Note: the PDK is modified. The flow below ran on ASAP7 with modified .lib files, in which the cells' delays, pin capacitances and power were randomly rescaled. The results are therefore not those of the original ASAP7. The other PDK files (.lef, .gds, wire RC) are unchanged.

==> config.mk <==
export PLATFORM = asap7
export DESIGN_NAME = div_iter_flat
export DESIGN_NICKNAME = d
export VERILOG_FILES = /design/src/rtl/div_iter_if.sv /design/src/rtl/div_iter.sv /design/src/flat_wrapper.sv
export SDC_FILE = /design/constraint.sdc
export NUM_CORES = 1
export LEC_CHECK = 0
export BUFFER_PORTS_ARGS = -buffer_cell BUFx2_ASAP7_75t_R
export CAP_MARGIN = 20
export CELL_PAD_IN_SITES_DETAIL_PLACEMENT = 1
export CELL_PAD_IN_SITES_GLOBAL_PLACEMENT = 1
export CORE_ASPECT_RATIO = 1.25
export CORE_UTILIZATION = 37
export CORNER = TC
export CTS_CLUSTER_SIZE = 14
export DETAILED_ROUTE_END_ITERATION = 8
export MAX_ROUTING_LAYER = M5
export PLACE_DENSITY = 0.72
export SETUP_SLACK_MARGIN = 40.0
export SLEW_MARGIN = 5
export SYNTH_ARGS = -nofsm -noshare
export SYNTH_HDL_FRONTEND = slang
export SYNTH_SLANG_ARGS = --single-unit
export TC_NLDM_LIB_FILES = /design/modified/asap7sc7p5t_AO_RVT_TT_nldm_211120.lib /design/modified/asap7sc7p5t_INVBUF_RVT_TT_nldm_220122.lib /design/modified/asap7sc7p5t_OA_RVT_TT_nldm_211120.lib /design/modified/asap7sc7p5t_SIMPLE_RVT_TT_nldm_211120.lib /design/modified/asap7sc7p5t_SEQ_RVT_TT_nldm_220123.lib
==> constraint.sdc <==
# times in ps, capacitances in fF
create_clock -name clk -period 860 [get_ports clk]
set_clock_uncertainty 10 [all_clocks]
set_input_delay 0 -clock clk [delete_from_list [all_inputs] [get_ports clk]]
set_output_delay 0 -clock clk [all_outputs]
set_load 2 [all_outputs]
==> src/rtl/div_iter_if.sv <==
// Request/response bundle for the iterative divider: the requester drives the
// operands, div_valid and cancel; the divider returns div_ready, complete, s and r.
interface div_iter_if #(
    parameter int DATA_W = 32
);
    logic              div_valid;
    logic              div_signed;
    logic [DATA_W-1:0] x;
    logic [DATA_W-1:0] y;
    logic              cancel;
    logic              div_ready;
    logic              complete;
    logic [DATA_W-1:0] s;
    logic [DATA_W-1:0] r;

    modport master (
        output div_valid, div_signed, x, y, cancel,
        input  div_ready, complete, s, r
    );

    modport slave (
        input  div_valid, div_signed, x, y, cancel,
        output div_ready, complete, s, r
    );
endinterface

==> src/rtl/div_iter.sv <==
// Restoring radix-2 divider, one quotient bit per cycle, signed/unsigned operands.
// Define DIV_ZERO_FAST_EN to let a zero divisor skip straight to DONE.
module div_iter #(
    parameter int DATA_W = 32
) (
    input  logic       clk,
    input  logic       reset,
    div_iter_if.slave  bus
);
    localparam int CNT_W = $clog2(DATA_W);

    typedef enum logic [1:0] {IDLE, CALC, DONE} state_t;

    state_t              state_q, state_d;
    logic [CNT_W-1:0]    cnt_q, cnt_d;
    logic [DATA_W-1:0]   dvd_q, dvd_d;
    logic [DATA_W:0]     dvs_q, dvs_d;
    logic [DATA_W:0]     rem_q, rem_d;
    logic [DATA_W-1:0]   quo_q, quo_d;
    logic [DATA_W-1:0]   x_q, x_d;
    logic                neg_quo_q, neg_quo_d;
    logic                neg_rem_q, neg_rem_d;
    logic                yzero_q, yzero_d;
    logic [DATA_W-1:0]   s_q, s_d;
    logic [DATA_W-1:0]   r_q, r_d;

    logic                accept;
    logic                y_is_zero;
    logic                div_ready;
    logic                complete;
    logic [DATA_W+1:0]   trial;
    logic [DATA_W-1:0]   res_s;
    logic [DATA_W-1:0]   res_r;

    // |0x80000000| wraps to 0x80000000, which is the correct unsigned magnitude.
    function automatic logic [DATA_W-1:0] magnitude(input logic [DATA_W-1:0] v,
                                                    input logic             sgn);
        return (sgn && v[DATA_W-1]) ? -v : v;
    endfunction

    assign y_is_zero = (bus.y == '0);
    assign accept    = (state_q == IDLE) && bus.div_valid && !bus.cancel;
    assign trial     = {rem_q, dvd_q[DATA_W-1]} - {1'b0, dvs_q};

    always_ff @(posedge clk or posedge reset) begin
        if (reset) begin
            state_q   <= IDLE;
            cnt_q     <= '0;
            dvd_q     <= '0;
            dvs_q     <= '0;
            rem_q     <= '0;
            quo_q     <= '0;
            x_q       <= '0;
            neg_quo_q <= 1'b0;
            neg_rem_q <= 1'b0;
            yzero_q   <= 1'b0;
            s_q       <= '0;
            r_q       <= '0;
        end else begin
            state_q   <= state_d;
            cnt_q     <= cnt_d;
            dvd_q     <= dvd_d;
            dvs_q     <= dvs_d;
            rem_q     <= rem_d;
            quo_q     <= quo_d;
            x_q       <= x_d;
            neg_quo_q <= neg_quo_d;
            neg_rem_q <= neg_rem_d;
            yzero_q   <= yzero_d;
            s_q       <= s_d;
            r_q       <= r_d;
        end
    end

    always_comb begin
        state_d = state_q;
        unique case (state_q)
            IDLE: begin
                if (accept) begin
`ifdef DIV_ZERO_FAST_EN
                    state_d = y_is_zero ? DONE : CALC;
`else
                    state_d = CALC;
`endif
                end
            end
            CALC: begin
                if (bus.cancel)
                    state_d = IDLE;
                else if (cnt_q == CNT_W'(DATA_W - 1))
                    state_d = DONE;
            end
            DONE:    state_d = IDLE;
            default: state_d = IDLE;
        endcase
    end

    always_comb begin
        cnt_d     = cnt_q;
        dvd_d     = dvd_q;
        dvs_d     = dvs_q;
        rem_d     = rem_q;
        quo_d     = quo_q;
        x_d       = x_q;
        neg_quo_d = neg_quo_q;
        neg_rem_d = neg_rem_q;
        yzero_d   = yzero_q;
        if (accept) begin
            cnt_d     = '0;
            dvd_d     = magnitude(bus.x, bus.div_signed);
            dvs_d     = {1'b0, magnitude(bus.y, bus.div_signed)};
            rem_d     = '0;
            quo_d     = '0;
            x_d       = bus.x;
            neg_quo_d = bus.div_signed && (bus.x[DATA_W-1] ^ bus.y[DATA_W-1]);
            neg_rem_d = bus.div_signed && bus.x[DATA_W-1];
            yzero_d   = y_is_zero;
        end else if (state_q == CALC) begin
            // A negative trial means the divisor did not fit: restore the shifted remainder.
            cnt_d = cnt_q + 1'b1;
            dvd_d = {dvd_q[DATA_W-2:0], 1'b0};
            if (trial[DATA_W+1]) begin
                rem_d = {rem_q[DATA_W-1:0], dvd_q[DATA_W-1]};
                quo_d = {quo_q[DATA_W-2:0], 1'b0};
            end else begin
                rem_d = trial[DATA_W:0];
                quo_d = {quo_q[DATA_W-2:0], 1'b1};
            end
        end
    end

    // The zero-divisor result is forced here so the sign fix-up never touches it.
    always_comb begin
        if (yzero_q) begin
            res_s = '1;
            res_r = x_q;
        end else begin
            res_s = neg_quo_q ? -quo_q : quo_q;
            res_r = neg_rem_q ? -rem_q[DATA_W-1:0] : rem_q[DATA_W-1:0];
        end
    end

    // s/r show the fresh result during the complete cycle and latch it on that edge.
    always_comb begin
        div_ready = (state_q == IDLE);
        complete  = (state_q == DONE) && !bus.cancel;
        s_d       = complete ? res_s : s_q;
        r_d       = complete ? res_r : r_q;
    end

    assign bus.div_ready = div_ready;
    assign bus.complete  = complete;
    assign bus.s         = s_d;
    assign bus.r         = r_d;
endmodule

==> src/flat_wrapper.sv <==
// flat-port wrapper written by rule: the top's interface ports become plain ports
module div_iter_flat 
#(
    parameter int DATA_W = 32
)
  (clk, reset, bus_div_valid, bus_div_signed, bus_x, bus_y, bus_cancel, bus_div_ready, bus_complete, bus_s, bus_r);
  div_iter_if #(.DATA_W(DATA_W)) bus_i ();
  input  logic clk;
  input  logic reset;
  input wire logic [$bits(bus_i.div_valid)-1:0] bus_div_valid;
  input wire logic [$bits(bus_i.div_signed)-1:0] bus_div_signed;
  input wire logic [$bits(bus_i.x)-1:0] bus_x;
  input wire logic [$bits(bus_i.y)-1:0] bus_y;
  input wire logic [$bits(bus_i.cancel)-1:0] bus_cancel;
  output wire logic [$bits(bus_i.div_ready)-1:0] bus_div_ready;
  output wire logic [$bits(bus_i.complete)-1:0] bus_complete;
  output wire logic [$bits(bus_i.s)-1:0] bus_s;
  output wire logic [$bits(bus_i.r)-1:0] bus_r;
  assign bus_i.div_valid = bus_div_valid;
  assign bus_i.div_signed = bus_div_signed;
  assign bus_i.x = bus_x;
  assign bus_i.y = bus_y;
  assign bus_i.cancel = bus_cancel;
  assign bus_div_ready = bus_i.div_ready;
  assign bus_complete = bus_i.complete;
  assign bus_s = bus_i.s;
  assign bus_r = bus_i.r;
  div_iter #(.DATA_W(DATA_W)) u_core (.clk(clk), .reset(reset), .bus(bus_i));
endmodule
==> asap7_excerpts/config.mk <==
# From asap7/config.mk (excerpt)
# The design's config.mk overrides what is set with ?=.
export DONT_USE_CELLS          = *x1p*_ASAP7* *xp*_ASAP7*
export DONT_USE_CELLS          += SDF* ICG*
export PLACE_DENSITY ?= 0.60
export MIN_ROUTING_LAYER       ?= M2
export MIN_CLK_ROUTING_LAYER   ?= M4
export MAX_ROUTING_LAYER       ?= M7
==> asap7_excerpts/tech.lef <==
# From asap7/lef/asap7_tech_1x_201209.lef (excerpt)
LAYER M2
  TYPE ROUTING ;
  DIRECTION HORIZONTAL ;
  WIDTH 0.018 ;
  PITCH 0.045 0.036 ;
END M2
LAYER M3
  TYPE ROUTING ;
  DIRECTION VERTICAL ;
  PITCH 0.036 ;
  WIDTH 0.018 ;
END M3
LAYER M4
  TYPE ROUTING ;
  DIRECTION HORIZONTAL ;
  PITCH 0.048 ;
  WIDTH 0.024 ;
END M4
LAYER M5
  TYPE ROUTING ;
  DIRECTION VERTICAL ;
  PITCH 0.048 ;
  WIDTH 0.024 ;
END M5
LAYER M6
  TYPE ROUTING ;
  DIRECTION HORIZONTAL ;
  PITCH 0.064 ;
  WIDTH 0.032 ;
END M6
LAYER M7
  TYPE ROUTING ;
  DIRECTION VERTICAL ;
  PITCH 0.064 ;
  WIDTH 0.032 ;
  TYPE ROUTING ;
  DIRECTION VERTICAL ;
END M7
# From asap7/lef/asap7sc7p5t_28_R_1x_220121a.lef (excerpt)
SITE asap7sc7p5t
  CLASS CORE ;
  SIZE 0.054 BY 0.270 ;
END asap7sc7p5t
==> asap7_excerpts/setRC.tcl <==
# From asap7/setRC.tcl (excerpt)
# Resistance in kohm and capacitance in fF, per um of wire. Final timing uses extracted values instead.
set_layer_rc -layer M2 -resistance 4.62311E-02 -capacitance 1.84542E-01
set_layer_rc -layer M3 -resistance 3.63251E-02 -capacitance 1.53955E-01
set_layer_rc -layer M4 -resistance 2.03083E-02 -capacitance 1.89434E-01
set_layer_rc -layer M5 -resistance 1.93005E-02 -capacitance 1.71593E-01
set_layer_rc -layer M6 -resistance 1.18619E-02 -capacitance 1.76146E-01
set_layer_rc -layer M7 -resistance 1.25311E-02 -capacitance 1.47030E-01
set_wire_rc -signal -resistance 3.23151E-02 -capacitance 1.73323E-01
set_wire_rc -clock -resistance 5.13971E-02 -capacitance 1.44549E-01
==> asap7_excerpts/modified/cells.lib <==
/* modified .lib: these are not the original PDK's values */
/* Excerpt of the modified library that the flow read. Cells: for some kinds of gate, the type with
   the most instances after synthesis (run 1). Some cells of the worst setup path after synthesis
   (run 1) are included. Some of that path's arcs have their delay table, with only the index points
   near the path's slews and loads. Of an arc's conditions, only those that set its delay on the
   path are kept. Further tables are examples, with their first few index points only. Units and
   nominal conditions, the same in each file, are given once. Other cells, attributes and tables are
   omitted. */
/* /design/modified/asap7sc7p5t_AO_RVT_TT_nldm_211120.lib (modified) */
library (asap7sc7p5t_AO_RVT_TT_nldm_211120) {
  delay_model : table_lookup;
  capacitive_load_unit (1,ff);
  leakage_power_unit : "1pW";
  time_unit : "1ps";
  voltage_unit : "1V";
  input_threshold_pct_fall : 50;
  input_threshold_pct_rise : 50;
  nom_voltage : 0.7;
  output_threshold_pct_fall : 50;
  output_threshold_pct_rise : 50;
  slew_lower_threshold_pct_fall : 10;
  slew_lower_threshold_pct_rise : 10;
  slew_upper_threshold_pct_fall : 90;
  slew_upper_threshold_pct_rise : 90;
  lu_table_template (delay_template_7x7_x1) {
    variable_1 : input_net_transition;
    variable_2 : total_output_net_capacitance;
  }
  cell (AO21x1_ASAP7_75t_R) {
    area : 0.08748;
    leakage_power () {
      value : 166.226;
    }
    pin (Y) {
      direction : output;
      function : "(A1 * A2) + (B)";
    }
    pin (A1) {
      direction : input;
      capacitance : 0.795116;
    }
    pin (A2) {
      direction : input;
      capacitance : 0.815129;
    }
    pin (B) {
      direction : input;
      capacitance : 0.816154;
    }
  }
  cell (AO221x1_ASAP7_75t_R) {
    area : 0.1458;
    pin (Y) {
      direction : output;
      function : "(A1 * A2) + (B1 * B2) + (C)";
      timing () {
        related_pin : "B2";
        timing_sense : positive_unate;
        timing_type : combinational;
        when : "(A1 * !A2 * B1 * !C)";
        cell_fall (delay_template_7x7_x1) {
          index_1 ("10, 20");
          index_2 ("0.72, 1.44");
          values ( \
            "32.7492, 36.8482", \
            "36.0006, 40.1061" \
          );
        }
      }
    }
    pin (A1) {
      direction : input;
      capacitance : 0.674831;
    }
    pin (A2) {
      direction : input;
      capacitance : 0.625777;
    }
    pin (B1) {
      direction : input;
      capacitance : 0.740505;
    }
    pin (B2) {
      direction : input;
      capacitance : 0.693484;
    }
    pin (C) {
      direction : input;
      capacitance : 0.688771;
    }
  }
}
/* /design/modified/asap7sc7p5t_INVBUF_RVT_TT_nldm_220122.lib (modified) */
library (asap7sc7p5t_INVBUF_RVT_TT_nldm_211120) {
  lu_table_template (delay_template_7x7_x1) {
    variable_1 : input_net_transition;
    variable_2 : total_output_net_capacitance;
  }
  cell (BUFx2_ASAP7_75t_R) {
    area : 0.0729;
    leakage_power () {
      value : 226.467;
    }
    pin (Y) {
      direction : output;
      function : "A";
    }
    pin (A) {
      direction : input;
      capacitance : 0.683877;
    }
  }
  cell (BUFx3_ASAP7_75t_R) {
    area : 0.08748;
    pin (Y) {
      direction : output;
      function : "A";
      timing () {
        related_pin : "A";
        timing_sense : positive_unate;
        timing_type : combinational;
        cell_rise (delay_template_7x7_x1) {
          index_1 ("10, 20, 40");
          index_2 ("5.76, 11.52, 23.04");
          values ( \
            "18.0286, 24.021, 35.6958", \
            "20.4904, 26.4185, 38.0975", \
            "24.5704, 30.5733, 42.2398" \
          );
        }
      }
    }
    pin (A) {
      direction : input;
      capacitance : 0.805875;
    }
  }
  cell (INVx1_ASAP7_75t_R) {
    area : 0.04374;
    leakage_power () {
      value : 69.0644;
    }
    pin (Y) {
      direction : output;
      function : "!A";
      timing () {
        related_pin : "A";
        timing_sense : negative_unate;
        timing_type : combinational;
        cell_rise (delay_template_7x7_x1) {
          index_1 ("10, 20");
          index_2 ("1.44, 2.88");
          values ( \
            "10.8028, 16.101", \
            "14.1998, 19.6831" \
          );
        }
      }
    }
    pin (A) {
      direction : input;
      capacitance : 0.576533;
    }
  }
}
/* /design/modified/asap7sc7p5t_OA_RVT_TT_nldm_211120.lib (modified) */
library (asap7sc7p5t_OA_RVT_TT_nldm_211120) {
  lu_table_template (delay_template_7x7_x1) {
    variable_1 : input_net_transition;
    variable_2 : total_output_net_capacitance;
  }
  power_lut_template (power_template_7x7_x1) {
    variable_1 : input_transition_time;
    variable_2 : total_output_net_capacitance;
  }
  cell (OA21x2_ASAP7_75t_R) {
    area : 0.10206;
    leakage_power () {
      value : 208.052;
    }
    pin (Y) {
      direction : output;
      function : "(A1 * B) + (A2 * B)";
      timing () {
        related_pin : "A1";
        timing_sense : positive_unate;
        timing_type : combinational;
        cell_rise (delay_template_7x7_x1) {
          index_1 ("5, 10, 20");
          index_2 ("1.44, 2.88");
          values ( \
            "22.5073, 26.4426", \
            "24.1302, 28.0628", \
            "27.6625, 31.5354" \
          );
        }
      }
      internal_power () {
        related_pin : "B";
        when : "(!A1 * A2)";
        rise_power (power_template_7x7_x1) {
          index_1 ("5, 10");
          index_2 ("1.44, 2.88, 5.76");
          values ( \
            "0.159618, 0.167331, 0.175157", \
            "0.156215, 0.163696, 0.171722" \
          );
        }
      }
    }
    pin (A1) {
      direction : input;
      capacitance : 0.599059;
    }
    pin (A2) {
      direction : input;
      capacitance : 0.631682;
    }
    pin (B) {
      direction : input;
      capacitance : 0.618466;
    }
  }
}
/* /design/modified/asap7sc7p5t_SIMPLE_RVT_TT_nldm_211120.lib (modified) */
library (asap7sc7p5t_SIMPLE_RVT_TT_nldm_211120) {
  lu_table_template (delay_template_7x7_x1) {
    variable_1 : input_net_transition;
    variable_2 : total_output_net_capacitance;
  }
  power_lut_template (power_template_7x7_x1) {
    variable_1 : input_transition_time;
    variable_2 : total_output_net_capacitance;
  }
  cell (AND2x2_ASAP7_75t_R) {
    area : 0.08748;
    leakage_power () {
      value : 140.799;
    }
    pin (Y) {
      direction : output;
      function : "(A * B)";
    }
    pin (A) {
      direction : input;
      capacitance : 0.546158;
    }
    pin (B) {
      direction : input;
      capacitance : 0.594744;
    }
  }
  cell (AND3x1_ASAP7_75t_R) {
    area : 0.08748;
    pin (Y) {
      direction : output;
      function : "(A * B * C)";
      timing () {
        related_pin : "C";
        timing_sense : positive_unate;
        timing_type : combinational;
        cell_rise (delay_template_7x7_x1) {
          index_1 ("20, 40");
          index_2 ("0.72, 1.44");
          values ( \
            "34.888, 39.8895", \
            "38.7765, 43.9008" \
          );
        }
      }
    }
    pin (A) {
      direction : input;
      capacitance : 0.666423;
    }
    pin (B) {
      direction : input;
      capacitance : 0.624907;
    }
    pin (C) {
      direction : input;
      capacitance : 0.624088;
    }
  }
  cell (MAJx2_ASAP7_75t_R) {
    area : 0.13122;
    leakage_power () {
      value : 255.633;
    }
    pin (Y) {
      direction : output;
      function : "(A * B) + (A * C) + (B * C)";
      timing () {
        related_pin : "A";
        timing_sense : positive_unate;
        timing_type : combinational;
        cell_rise (delay_template_7x7_x1) {
          index_1 ("5, 10, 20");
          index_2 ("1.44, 2.88");
          values ( \
            "25.7317, 30.2977", \
            "27.4833, 32.0402", \
            "31.3242, 35.8633" \
          );
        }
      }
    }
    pin (A) {
      direction : input;
      capacitance : 0.693237;
    }
    pin (B) {
      direction : input;
      capacitance : 1.30814;
    }
    pin (C) {
      direction : input;
      capacitance : 1.11245;
    }
  }
  cell (NAND2x1_ASAP7_75t_R) {
    area : 0.08748;
    leakage_power () {
      value : 101.271;
    }
    pin (Y) {
      direction : output;
      function : "(!A) + (!B)";
      timing () {
        related_pin : "A";
        timing_sense : negative_unate;
        timing_type : combinational;
        cell_rise (delay_template_7x7_x1) {
          index_1 ("5, 10");
          index_2 ("0.72, 1.44, 2.88");
          values ( \
            "9.33939, 12.0072, 17.2105", \
            "10.8833, 13.6386, 18.8246" \
          );
        }
      }
    }
    pin (A) {
      direction : input;
      capacitance : 1.37635;
    }
    pin (B) {
      direction : input;
      capacitance : 1.37656;
    }
  }
  cell (NOR2x1_ASAP7_75t_R) {
    area : 0.08748;
    leakage_power () {
      value : 81.2422;
    }
    pin (Y) {
      direction : output;
      function : "(!A * !B)";
      timing () {
        related_pin : "B";
        timing_sense : negative_unate;
        timing_type : combinational;
        cell_fall (delay_template_7x7_x1) {
          index_1 ("20, 40, 80");
          index_2 ("1.44, 2.88");
          values ( \
            "11.5706, 15.4963", \
            "15.268, 20.4394", \
            "20.2492, 27.3814" \
          );
        }
      }
    }
    pin (A) {
      direction : input;
      capacitance : 1.23167;
    }
    pin (B) {
      direction : input;
      capacitance : 1.25113;
    }
  }
  cell (OR3x1_ASAP7_75t_R) {
    area : 0.08748;
    leakage_power () {
      value : 169.913;
    }
    pin (Y) {
      direction : output;
      function : "(A) + (B) + (C)";
      timing () {
        related_pin : "A";
        timing_sense : positive_unate;
        timing_type : combinational;
        cell_rise (delay_template_7x7_x1) {
          index_1 ("5, 10, 20");
          index_2 ("0.72, 1.44");
          values ( \
            "11.442, 14.0739", \
            "12.8831, 15.51", \
            "15.3556, 17.9889" \
          );
        }
      }
    }
    pin (A) {
      direction : input;
      capacitance : 0.786707;
    }
    pin (B) {
      direction : input;
      capacitance : 0.735572;
    }
    pin (C) {
      direction : input;
      capacitance : 0.735953;
    }
  }
  cell (TIEHIx1_ASAP7_75t_R) {
    area : 0.04374;
    leakage_power () {
      value : 0.815455;
    }
    pin (H) {
      direction : output;
      function : "1";
    }
  }
  cell (XNOR2x1_ASAP7_75t_R) {
    area : 0.17496;
    pin (Y) {
      direction : output;
      function : "(A * B) + (!A * !B)";
      timing () {
        related_pin : "B";
        timing_sense : positive_unate;
        timing_type : combinational;
        when : "A";
        cell_fall (delay_template_7x7_x1) {
          index_1 ("10, 20, 40");
          index_2 ("0.72, 1.44");
          values ( \
            "22.2443, 25.0523", \
            "26.3274, 29.1399", \
            "33.0551, 35.9195" \
          );
        }
      }
    }
    pin (A) {
      direction : input;
      capacitance : 1.86906;
    }
    pin (B) {
      direction : input;
      capacitance : 1.86511;
    }
  }
  cell (XNOR2x2_ASAP7_75t_R) {
    area : 0.16038;
    leakage_power () {
      value : 234.172;
    }
    pin (Y) {
      direction : output;
      function : "(A * B) + (!A * !B)";
      internal_power () {
        related_pin : "B";
        when : "!A";
        rise_power (power_template_7x7_x1) {
          index_1 ("5, 10");
          index_2 ("1.44, 2.88, 5.76");
          values ( \
            "0.372165, 0.378122, 0.383976", \
            "0.369156, 0.374866, 0.380505" \
          );
        }
      }
    }
    pin (A) {
      direction : input;
      capacitance : 1.19637;
    }
    pin (B) {
      direction : input;
      capacitance : 1.15663;
    }
  }
}
/* /design/modified/asap7sc7p5t_SEQ_RVT_TT_nldm_220123.lib (modified) */
library (asap7sc7p5t_SEQ_RVT_TT_nldm_220123) {
  lu_table_template (delay_template_7x7) {
    variable_1 : input_net_transition;
    variable_2 : total_output_net_capacitance;
  }
  power_lut_template (passive_power_template_7x1) {
    variable_1 : input_transition_time;
  }
  cell (DFFASRHQNx1_ASAP7_75t_R) {
    area : 0.37908;
    leakage_power () {
      value : 268.356;
    }
    pin (QN) {
      direction : output;
      function : "IQN";
      timing () {
        related_pin : "CLK";
        timing_sense : non_unate;
        timing_type : rising_edge;
        cell_rise (delay_template_7x7) {
          index_1 ("5, 10");
          index_2 ("5.76, 11.52");
          values ( \
            "87.8107, 114.76", \
            "89.7306, 116.68" \
          );
        }
      }
    }
    pin (CLK) {
      direction : input;
      capacitance : 0.518447;
      internal_power () {
        when : "(!D * !RESETN * !SETN * !QN)";
        rise_power (passive_power_template_7x1) {
          index_1 ("5, 10");
          values ( \
            "0.304396, 0.301083" \
          );
        }
      }
    }
    pin (D) {
      direction : input;
      capacitance : 0.62908;
    }
    pin (RESETN) {
      direction : input;
      capacitance : 0.828565;
    }
    pin (SETN) {
      direction : input;
      capacitance : 1.20898;
    }
    ff (IQN,IQNN) {
      clear : "!SETN";
      clocked_on : "CLK";
      next_state : "!D";
      preset : "!RESETN";
    }
  }
}
Results with the modified .lib:
Use of the excerpt's cells after synthesis (run 1)

Cells by type:

| cell             | count | area of all instances (um^2) |
|---|---|---|
| DFFASRHQNx1      | 235   | 89.084 |
| XNOR2x2          | 141   | 22.614 |
| OA21x2           | 115   | 11.737 |
| AO21x1           | 101   | 8.835 |
| NAND2x1          | 101   | 8.835 |
| BUFx2            | 99    | 7.217 |
| OR3x1            | 85    | 7.436 |
| INVx1            | 82    | 3.587 |
| AND2x2           | 70    | 6.124 |
| AND3x1           | 45    | 3.937 |
| NOR2x1           | 20    | 1.750 |
| MAJx2            | 15    | 1.968 |
| AO221x1          | 12    | 1.750 |
| XNOR2x1          | 3     | 0.525 |
| BUFx3            | 1     | 0.087 |
| TIEHIx1          | 1     | 0.044 |
| other types (29) | 415   | 51.249 |
| total            | 1,541 | 226.777 |

Worst setup path after synthesis (run 1), arc by arc

OpenSTA, ideal clock, no wires.

Kind: register -> register
Launch clock arrival: 0.0 ps

Arcs:

| cell        | pins      | edges        | slew at the input (ps) | load capacitance (fF) | cell delay (ps) |
|---|---|---|---|---|---|
| DFFASRHQNx1 | CLK to QN | rise to rise | 0.0                    | 7.82                  | 95.5 |
| AND5x2      | A to Y    | rise to rise | 89.0                   | 3.33                  | 70.0 |
| AND4x2      | D to Y    | rise to rise | 34.9                   | 5.54                  | 70.0 |
| AND4x2      | C to Y    | rise to rise | 47.8                   | 2.71                  | 63.2 |
| AND4x2      | D to Y    | rise to rise | 30.8                   | 2.69                  | 58.9 |
| AND3x1      | C to Y    | rise to rise | 31.7                   | 0.81                  | 37.8 |
| BUFx3       | A to Y    | rise to rise | 19.7                   | 5.99                  | 20.7 |
| AND3x2      | C to Y    | rise to rise | 16.5                   | 2.07                  | 43.5 |
| NOR2x1      | B to Y    | rise to fall | 24.6                   | 1.87                  | 13.7 |
| XNOR2x1     | B to Y    | fall to fall | 19.7                   | 0.69                  | 26.1 |
| AO221x1     | B2 to Y   | fall to fall | 16.2                   | 0.58                  | 33.9 |
| INVx1       | A to Y    | fall to rise | 12.8                   | 2.63                  | 16.2 |

Data arrival time: 549.4 ps
Required time: 819.7 ps
Setup slack: 270.3 ps

Results with the modified .lib:
==> flow_summary.yaml, run 1 <==
run_status:
  outcome: "finished clean"
layout:
  utilization_pct: 45.0
  design_area_um2: 274
  instances_no_fill: 2330
  fillers: 3812
  final_layout_size_suffix_gt1_share_pct: 45.2
  area_delta_synth_final_pct: 20.8
  num_antenna_cells: 0
  nets: 2196
clock_network:
  numCtsBuffers: 20
  htreeDepth: 1
  cts_setup_buffers: 0
  clk_pin_slew_ps: 13
  cts.path.max_buffers: 3
  cts_sinks: 235
  cts_root_buf: "BUFx8"
  cts_tree: "done"
  clk-insertion-delay-late_ps: 72
sta:
  slew_viol_final: 0
  rsz0062_at_grt: "false"
  setup-tns-final_ps: 0
  finalHoldViolCount: 0
  setup_viol: 0
  max_slew_margin_pct: 15.3
  fin_crit_ps: 729
  fin_ws_ps: 131
  period_share_pct: 84.7
  timing.hold.ws_ps: 2.72
  clock.fmax_mhz: 1370
  worst_pin_slew_ps: 271
power_and_ir_drop:
  p_int_mw: 0.607
  peakVddDrop_mv: 3.20
  p_sw_share_pct: 37.4
  clkPwrFrac_pct: 25.2
  power.total_mw: 0.970
  power_density_nw_per_um2: 3540
  netSwitchingPower_mw: 0.363
  seqPwrFrac_pct: 42.5
  p_comb_share_pct: 32.2
  leakagePower_nw: 282
setup_path:
  crit_path_top_delay_cell: "DFFASRHQNx1"
  start_kind: "flop"
  cpLargestDelayFamily: "simple AND/OR/NAND/NOR gates"
  crit_path_max_incr_delay_ps: 110
  critPathKind: "reg -> out"
  crit_chain: "AND5x2, AND4x2, AND4x2, AND4x2, AND3x1, AND3x2, AO21x2, XNOR2x1, AO221x1, INVx2, BUFx2"
  worst-path-buf-inv: 2
  cp_max_fo: 9
  cpMostUsedCell: "AND4x2"
  cp.required_ps: 850
  crit_path_end_kind: "output port"
  worstPathArrival_ps: 719
synthesis:
  ys_async_sr_fraction_pct: 100
  synth_area_leaders: "DFFASRHQNx1, XNOR2x2, OA21x2"
  yosysMostFrequentCell: "DFFASRHQNx1"
  synthTopCellsByCount: "DFFASRHQNx1, XNOR2x2, OA21x2, AO21x1, NAND2x1"
  yosysUniqueCellTypes: 45
  synthCells: 1541
  synth_top_area_share_pct: 39.3
  synth_top_cell_by_area: "DFFASRHQNx1"
  syn_avg_cell_area_um2: 0.147
  synth_ff_type: "DFFASRHQNx1"
  syn_area_um2: 227
  ys_seq_area_share_pct: 39.3
  yosys_register_bits: 235
  yosys_warnings: 1
global_route:
  grt_pass1_wl_um: 9040
  track_usage_pct: 12.7
  grt_max_degree: 124
  overflow: 0
  grt_pass1_vias: 16400
routing:
  first_pass_iters: 4
  wl_per_cell_um: 2.55
  vias: 17300
  wirelength_um: 5940
  drt-initial-drc-count: 441
  viasPerCell: 7.41
  ant_nets: 0
  drc_errors: 0
placement:
  dp_hpwl_um: 4110
  placed_area_um2: 247
  io_buffers: 134
  place_ws_ps: 181
  place.gp.congestion: 0.624
  place_inst: 2028
floorplanning:
  die_y_um: 29.7
  core_um2: 608
  initial_core_util_pct: 37.3
  dieArea_um2: 717
  die_width_um: 24.1
  rows: 102
  io_pins: 135
run:
  cap_viol_max_count: 0
min_path:
  hp-class: "in -> reg"
power groups by stage:
stage	clock [mW]	combinational, mW	sequential, mW
3_3_place_gp	0	0.281	0.416
4_1_cts	0.247	0.310	0.412
5_1_grt	0.257	0.326	0.415
6_report	0.245	0.313	0.412
3_5_place_dp	0	0.284	0.417
2_1_floorplan	0	0.260	0.407
worst paths after layout:
kind,start,to,slack (ps),depth (start not counted)
max,u_core.rem_q[1],bus_r[31],131,11
min,bus_x[20],u_core.x_q[20],3,6
max reg2reg,u_core.dvd_q[31],u_core.rem_q[24],175,12
min reg2reg,u_core.r_q[21],u_core.r_q[21],51,1
max in group asynchronous,reset,u_core.rem_q[9],734,9
min in group asynchronous,reset,u_core.s_q[23],14,9
layer usage:
layer,GRT usage (%),up-vias,share of wire (%),wire (um)
M1,-,6343,-,-
M2,22.2,10000,38,2240
M3,21.6,777,53,3160
M4,1.19,106,6.2,369
M5,2.06,0,2.8,165
M6,-,0,0,0
M7,-,-,0,0
worst min-delay path, stage by stage:
cell and delay (ps):
BUFx2 12, BUFx2 14, BUFx2 16, BUFx2 16, OA21x2 24, BUFx2 13
state kept, by name, indices dropped and copies added, names as in the netlist, 2 cells and up:
| signal | cells |
|---|---|
| u_core.state_q | 2 |
| u_core.r_q | 32 |
| u_core.rem_q | 33 |
| u_core.s_q | 32 |
| u_core.dvd_q | 32 |
| u_core.x_q | 32 |
| u_core.quo_q | 32 |
| u_core.dvs_q | 32 |
| u_core.cnt_q | 5 |
final cells by class:
type                    count  area (um^2)  share of cell area, %
multi-input cells        1119          126                   46.1
flip-flops and latches    235         89.1                   32.5
repair buffers            432         32.1                   11.7
tie cells                 235         10.3                   3.75
clock buffers              22         6.50                   2.37
well taps                 204         5.95                   2.17
inverters                  83         3.69                   1.35
layout by cell type (no fill, tap or decap), types with 3 or more instances in the layout:
master,Yosys,routed
OA211x2,50,50
AND4x1,13,13
OAI21x1,67,67
DFFASRHQNx1,235,235
OR5x1,7,7
XNOR2x2,141,141
OR4x1,7,7
NOR2x1,20,20
NAND3x1,4,4
MAJx2,15,15
TIEHIx1,1,235
BUFx3,1,14
BUFx2,99,413
OR3x1,85,85
AO21x1,101,101
AOI21x1,56,56
XNOR2x1,3,3
AND4x2,4,4
OA22x2,9,9
AOI22x1,30,30
AND3x1,45,45
BUFx16f,0,18
OR2x2,53,53
AO32x1,46,46
BUFx6f,1,3
INVx1,82,81
AO222x2,3,3
AO221x1,12,12
AOI211x1,7,7
AND2x2,70,70
NAND2x1,101,101
XOR2x2,34,34
BUFx8,0,4
OA21x2,115,115
AND5x1,3,3
AND5x2,4,4
AO22x1,5,5
kinds of logic after synthesis:
kind of cell             count (synthesis)  synth area share, %
adder cells (fa/ha/maj)                 16                0.958
AND/OR/NAND/NOR                        418                 16.9
flip-flops                             235                 39.3
other                                    1               0.0193
XOR/XNOR                               178                 12.6
buffers and inverters                  186                 5.03
AO/OA/AOI/OAI                          507                 25.2
repair_timing:
| action | in CTS | in global routing |
|---|---|---|
| setup endpoints to repair | 0 | 0 |
| hold buffers | 277 | 3 |
| hold endpoints to repair | 172 | 4 |
No activity file was read; power rests on OpenSTA's default activity.
==> inputs of run 2 (changes only) <==
Settings changed: ABC_AREA set to 1, PLACE_DENSITY 0.72 to 0.73.
Clock period 860 ps to 730 ps, I/O delays scaled along.
Results with the modified .lib:
==> run 2 against run 1 <==
  * The flow now finishes with violations (slew limit)
  * Register-to-register slack better by 6 ps
  * Clock-buffer cell count is 1 lower
  * Synthesized area is 16% higher
==> flow_summary.yaml, run 2 <==
run_status:
  outcome: "finished, violations left"
  violations: "slew limit"
setup_path:
  crit_chain: "INVx1, AND3x1, BUFx3, INVx3, NOR2x1, BUFx3, INVx1, AO21x1, OA21x2, BUFx2"
  crit_path_end_kind: "output port"
  cp.required_ps: 720
  cp_max_fo: 35
  crit_path_top_delay_cell: "INVx1"
  cpLargestDelayFamily: "buffers and inverters"
  worstPathArrival_ps: 586
  start_kind: "flop"
  crit_path_max_incr_delay_ps: 81
  worst-path-buf-inv: 6
  critPathKind: "reg -> out"
synthesis:
  syn_area_um2: 263
  synthTopCellsByCount: "NOR2x1, INVx1, DFFASRHQNx1, OAI21x1, NAND2x1"
  synth_compound_area_share_pct: 23.0
  synth-adder-area-share_pct: 0.227
  synthXorXnorAreaFrac_pct: 4.11
  synth_top_cell_by_area: "DFFASRHQNx1"
  yosys_warnings: 1
  synth_comb_area_leader: "simple AND/OR/NAND/NOR gates"
  synth_top_area_share_pct: 33.9
  yosysUniqueCellTypes: 43
  synth_ff_type: "DFFASRHQNx1"
  synth_area_leaders: "DFFASRHQNx1, NOR2x1, OAI21x1"
  yosys_register_bits: 235
  yosysMostFrequentCell: "NOR2x1"
  yosys.area_share.simple_pct: 30.7
  synthCells: 2084
  ys_seq_area_share_pct: 33.9
  syn_avg_cell_area_um2: 0.126
  ys_async_sr_fraction_pct: 100
power_and_ir_drop:
  p_comb_share_pct: 58.9
  peakVddDrop_mv: 3.19
  power_density_nw_per_um2: 6710
  seqPwrFrac_pct: 27.3
  power.total_mw: 2.11
  p_int_mw: 0.981
  leakagePower_nw: 285
  p_sw_share_pct: 53.5
  netSwitchingPower_mw: 1.13
  clkPwrFrac_pct: 13.8
layout:
  instances_no_fill: 2946
  top_register: "u_core.rem_q"
  largest_reg_flops: 33
  final_cell_mix: "BUFx2, NOR2x1, INVx1"
  nets: 2796
  fillers: 4803
  area_delta_synth_final_pct: 19.6
  final_common_cell: "BUFx2"
  seq_area_um2: 89.1
  multiInputGateArea_um2: 152
  num_antenna_cells: 0
  final_layout_size_suffix_gt1_share_pct: 28.3
sta:
  fin_crit_ps: 596
  rsz0062_at_grt: "false"
  fin_ws_ps: 134
  setup_viol: 0
  setup-tns-final_ps: 0
  slew_viol_final: 3
  clock.fmax_mhz: 1680
  max_slew_margin_pct: -0.244
  worst_pin_slew_ps: 321
  finalHoldViolCount: 0
  timing.hold.ws_ps: 2.50
  period_share_pct: 81.7
clock_network:
  numCtsBuffers: 20
  htreeDepth: 1
  clk_pin_slew_ps: 11
  cts.path.max_buffers: 3
  cts_tree: "done"
  cts_sinks: 235
  clk-insertion-delay-late_ps: 77
  cts_root_buf: "BUFx8"
min_path:
  hp-class: "in -> reg"
placement:
  io_buffers: 134
  place_inst: 2598
  place.gp.congestion: 0.619
  dp_hpwl_um: 4970
  place_ws_ps: 197
routing:
  wl_m2_um: 2330
  drt-initial-drc-count: 345
  wirelength_um: 6770
  drc_errors: 0
  vias: 20100
  first_pass_iters: 4
  viasPerCell: 6.83
  dr_wl_m3_um: 3950
  ant_nets: 0
  wl_m4_um: 353
  wl_per_cell_um: 2.30
floorplanning:
  rows: 110
  io_pins: 135
  die_width_um: 25.8
  die_y_um: 31.8
  initial_core_util_pct: 37.2
  core_um2: 706
  dieArea_um2: 821
global_route:
  grt_max_degree: 96
  grt_pass1_wl_um: 10600
  grt_pass1_vias: 20000
  track_usage_pct: 12.9
  overflow: 0
run:
  cap_viol_max_count: 0
==> run 2: changes by cell type in the layout (fill, tap and decap cells not counted), moves of 50 or more <==
cell     previous run  this run
NOR2x1             20       396
INVx1              81       269
XNOR2x2           141        27
OAI21x1            67       179
NOR3x1              0        74
NAND2x1           101       151
==> run 2: path summary, 6_finish.rpt <==
path / start / depth (start not counted) / slack [ps] / end
setup reg to reg: u_core.dvd_q[31] / 15 / 180 / u_core.rem_q[7]
hold / removal: bus_x[25] / 7 / 2 / u_core.x_q[25]
max in group asynchronous: reset / 10 / 588 / u_core.dvs_q[6]
setup / recovery: u_core.state_q[1] / 10 / 134 / bus_s[15]
min in group asynchronous: reset / 10 / 8 / u_core.dvd_q[26]
hold reg to reg: u_core.r_q[5] / 1 / 53 / u_core.r_q[5]
==> run 2: timing repair <==
| item | CTS | global route |
|---|---|---|
| hold buffers | 325 | 1 |
| endpoints found under the hold margin | 172 | 1 |
| setup buffers | 0 | 0 |
==> run 2: layer usage <==
| layer | GRT usage [%] | up-vias | share of wire [%] |
|---|---|---|---|
| M7 | - | - | 0 |
| M6 | - | 0 | 0 |
| M5 | 1.57 | 0 | 2.1 |
| M4 | 1.11 | 113 | 5.2 |
| M3 | 24.7 | 738 | 58 |
| M2 | 19.9 | 11500 | 34 |
| M1 | - | 7799 | - |
==> run 2: cell families (layout without fill, tap and decap cells) <==
kind of cell	count (synthesis)	after routing
AOI/OAI and AO/OA	550	550
DFF	235	235
buffers and inverters	393	801
adders and majority gates	4	4
xor gates and xnor gates	67	67
and+or+nand+nor	834	834
other	1	235
==> run 2: tightest hold or removal path, stage by stage <==
cell     delay [ps]
BUFx2            12
BUFx2            13
BUFx2            13
BUFx2            14
AND3x1           19
INVx1            18
OAI21x1          12
==> run 2: layout make-up <==
class / instances / area share [%]
multi-input combinational: 1455 / 48.5
sequential: 235 / 28.3
timing repair buffer: 480 / 11.3
inverter: 299 / 4.34
tie: 235 / 3.27
tap: 220 / 2.04
clock buffer: 21 / 1.97
clock inverter: 1 / 0.176
==> run 2: metrics by stage <==
stage                     area, um^2  util [%]
final                            314      44.5
after global routing             314      44.5
after CTS                        314      44.5
after detailed placement         284      40.2
after global placement           284      40.2
after floorplan                  273         -
==> run 2: power by group through the flow <==
stage / Combinational (mW) / Sequential [mW] / Clock (mW)
after floorplan: 1.11 / 0.560 / 0
after global placement: 1.19 / 0.581 / 0
after detailed placement: 1.21 / 0.582 / 0
after CTS: 1.24 / 0.577 / 0.295
after global routing: 1.30 / 0.581 / 0.305
final: 1.24 / 0.576 / 0.290
==> inputs of run 3 (changes only) <==
Settings changed: ABC_AREA 1 to 0, PLACE_DENSITY 0.73 to 0.74.
Clock period 730 ps to 500 ps, I/O delays scaled along.
Results with the modified .lib:
==> run 3 against run 2 <==
  * The run ends with slew limit, setup timing unresolved
  * Final cell count shrank 14%
  * Via count down 9.6%
  * Core utilization rose by 3.9 points
  * Clock-buffer cell count up 1
  * Critical endpoint is now bus_r[31]
  * Design area decreased by 6.2%
==> flow_summary.yaml, run 3 (synthesized netlist as in run 1, its figures left out) <==
floorplanning:
  rows: 102
  die_y_um: 29.7
  io_pins: 135
  die_width_um: 24.1
  core_um2: 608
  dieArea_um2: 717
  initial_core_util_pct: 37.3
layout:
  final_cell_mix: "BUFx2, DFFASRHQNx1, TIEHIx1"
  nets: 2386
  area_delta_synth_final_pct: 30.0
  final_layout_size_suffix_gt1_share_pct: 50.4
  final_common_cell: "BUFx2"
  num_antenna_cells: 0
  largest_reg_flops: 33
  top_register: "u_core.rem_q"
  instances_no_fill: 2520
  design_area_um2: 295
setup_path:
  r2r_end: "u_core.r_q[25]"
  cpMostUsedCell: "AND4x2"
  worstPathArrival_ps: 592
  critPathKind: "reg -> out"
  crit_path_top_delay_cell: "DFFASRHQNx1"
  worst-path-buf-inv: 3
  path_depth: 12
  cpLargestDelayFamily: "simple AND/OR/NAND/NOR gates"
  cp.required_ps: 490
  worstSetupEndpoint: "bus_r[31]"
  start_kind: "flop"
  crit_path_end_kind: "output port"
  worstReg2RegStart: "u_core.rem_q[4]"
  crit_chain: "AND5x2, AND4x2, AND4x2, AND4x2, AND3x1, BUFx3, AND3x4, AO21x2, XNOR2x1, AO221x1, INVx2, BUFx3"
  cp_max_fo: 6
  regToRegSetupSlack_ps: -62
  crit_path_max_incr_delay_ps: 71
  critPathLaunch: "u_core.rem_q[4]"
  rr_worst_depth: 13
clock_network:
  cts_sinks: 235
  cts_tree: "done"
  clk-insertion-delay-late_ps: 72
  numCtsBuffers: 20
  cts_root_buf: "BUFx8"
  clk_pin_slew_ps: 12
  htreeDepth: 1
  cts.path.max_buffers: 3
sta:
  worst_pin_slew_ps: 326
  setup-tns-final_ps: -2229
  fin_ws_ps: -102
  finalHoldViolCount: 0
  period_share_pct: 120
  setup_viol: 71
  slew_viol_final: 14
  rsz0062_at_grt: "true"
  clock.fmax_mhz: 1660
  max_slew_margin_pct: -1.74
  fin_crit_ps: 602
power_and_ir_drop:
  leakagePower_nw: 354
  power_density_nw_per_um2: 5960
  peakVddDrop_mv: 4.05
global_route:
  grt_pass1_vias: 17800
  grt_max_degree: 99
  track_usage_pct: 13.4
  grt_pass1_wl_um: 9610
  overflow: 0
routing:
  wl_per_cell_um: 2.48
  viasPerCell: 7.22
  vias: 18200
  ant_nets: 0
  first_pass_iters: 4
  drc_errors: 0
  wirelength_um: 6250
  drt-initial-drc-count: 312
run_status:
  outcome: "finished, violations left"
  violations: "slew limit, setup timing"
min_path:
  hp-class: "in -> async"
placement:
  place.gp.congestion: 0.612
  place_ws_ps: -45.9
  place_inst: 2161
  placed_area_um2: 260
  dp_hpwl_um: 4170
  io_buffers: 134
run:
  cap_viol_max_count: 0
[run 3: cell types whose count changed in the layout (fill, tap and decap cells not counted), sizes merged, moves of 62 or more]
cell   before  now
NOR2      411   20
INV       299   83
BUF       501  644
XNOR2      28  144
OAI21     179   67
NOR3       74    0
NAND2     163  101
[run 3: worst min-delay path by stage]
stage / startpoint / slack (ps) / endpoint
after detailed placement: bus_cancel / 13 / u_core.state_q[1]
after global routing: bus_x[21] / 0.2 / u_core.x_q[21]
after floorplan: bus_cancel / -6 / u_core.state_q[1]
final: reset / 0.5 / u_core.x_q[9]
after global placement: bus_cancel / 12 / u_core.state_q[1]
after CTS: bus_y[4] / 0.1 / u_core.dvs_q[4]
[run 3: metal layers]
| metal | share of wire (%) | track usage, % | wire length, um | vias to the layer above |
|---|---|---|---|---|
| M7 | 0 | - | 0 | - |
| M6 | 0 | - | 0 | 0 |
| M5 | 2.0 | 1.67 | 128 | 0 |
| M4 | 7.3 | 1.52 | 459 | 106 |
| M3 | 55 | 23.8 | 3430 | 901 |
| M2 | 36 | 22.6 | 2240 | 10500 |
| M1 | - | - | - | 6722 |
[run 3: final cells by class]
| class | instances | area [um^2] |
|---|---|---|
| multi-input combinational | 1119 | 127 |
| fill | 3958 | 314 |
| timing repair buffer | 622 | 51.7 |
| tie | 235 | 10.3 |
| clock buffer | 22 | 6.50 |
| sequential | 235 | 89.1 |
| inverter | 83 | 3.81 |
| tap | 204 | 5.95 |
[run 3: worst min-delay path, delay by kind of cell]
family	cells	cell delay [ps]
buffers and inverters	8	115
[run 3: stage by stage]
step | utilization (%) | hold WS (ps) | total power [mW]
2_1_floorplan | - | -6.41 | 1.15
3_3_place_gp | 42.8 | 12.3 | 1.25
3_5_place_dp | 42.8 | 13.1 | 1.26
4_1_cts | 48.2 | 0.0967 | 1.74
5_1_grt | 48.5 | 0.228 | 1.81
6_report | 48.5 | 0.469 | 1.76
[run 3: report_power, final]
part	switching, mW	leakage (nW)	total [mW]	internal, mW
combinational	0.353	298	0.656	0.304
clock	0.233	17.0	0.420	0.187
sequential	0.0691	38.8	0.680	0.611
total	0.655	354	1.76	1.10
[run 3: timing repair]
| item | 4_1_cts | 5_1_grt |
|---|---|---|
| hold endpoints to repair | 197 | 0 |
| cloned | 1 | 0 |
| pin swaps | 57 | 33 |
| setup endpoints to repair | 96 | 115 |
| setup buffers | 32 | 16 |
| hold buffers | 288 | 0 |
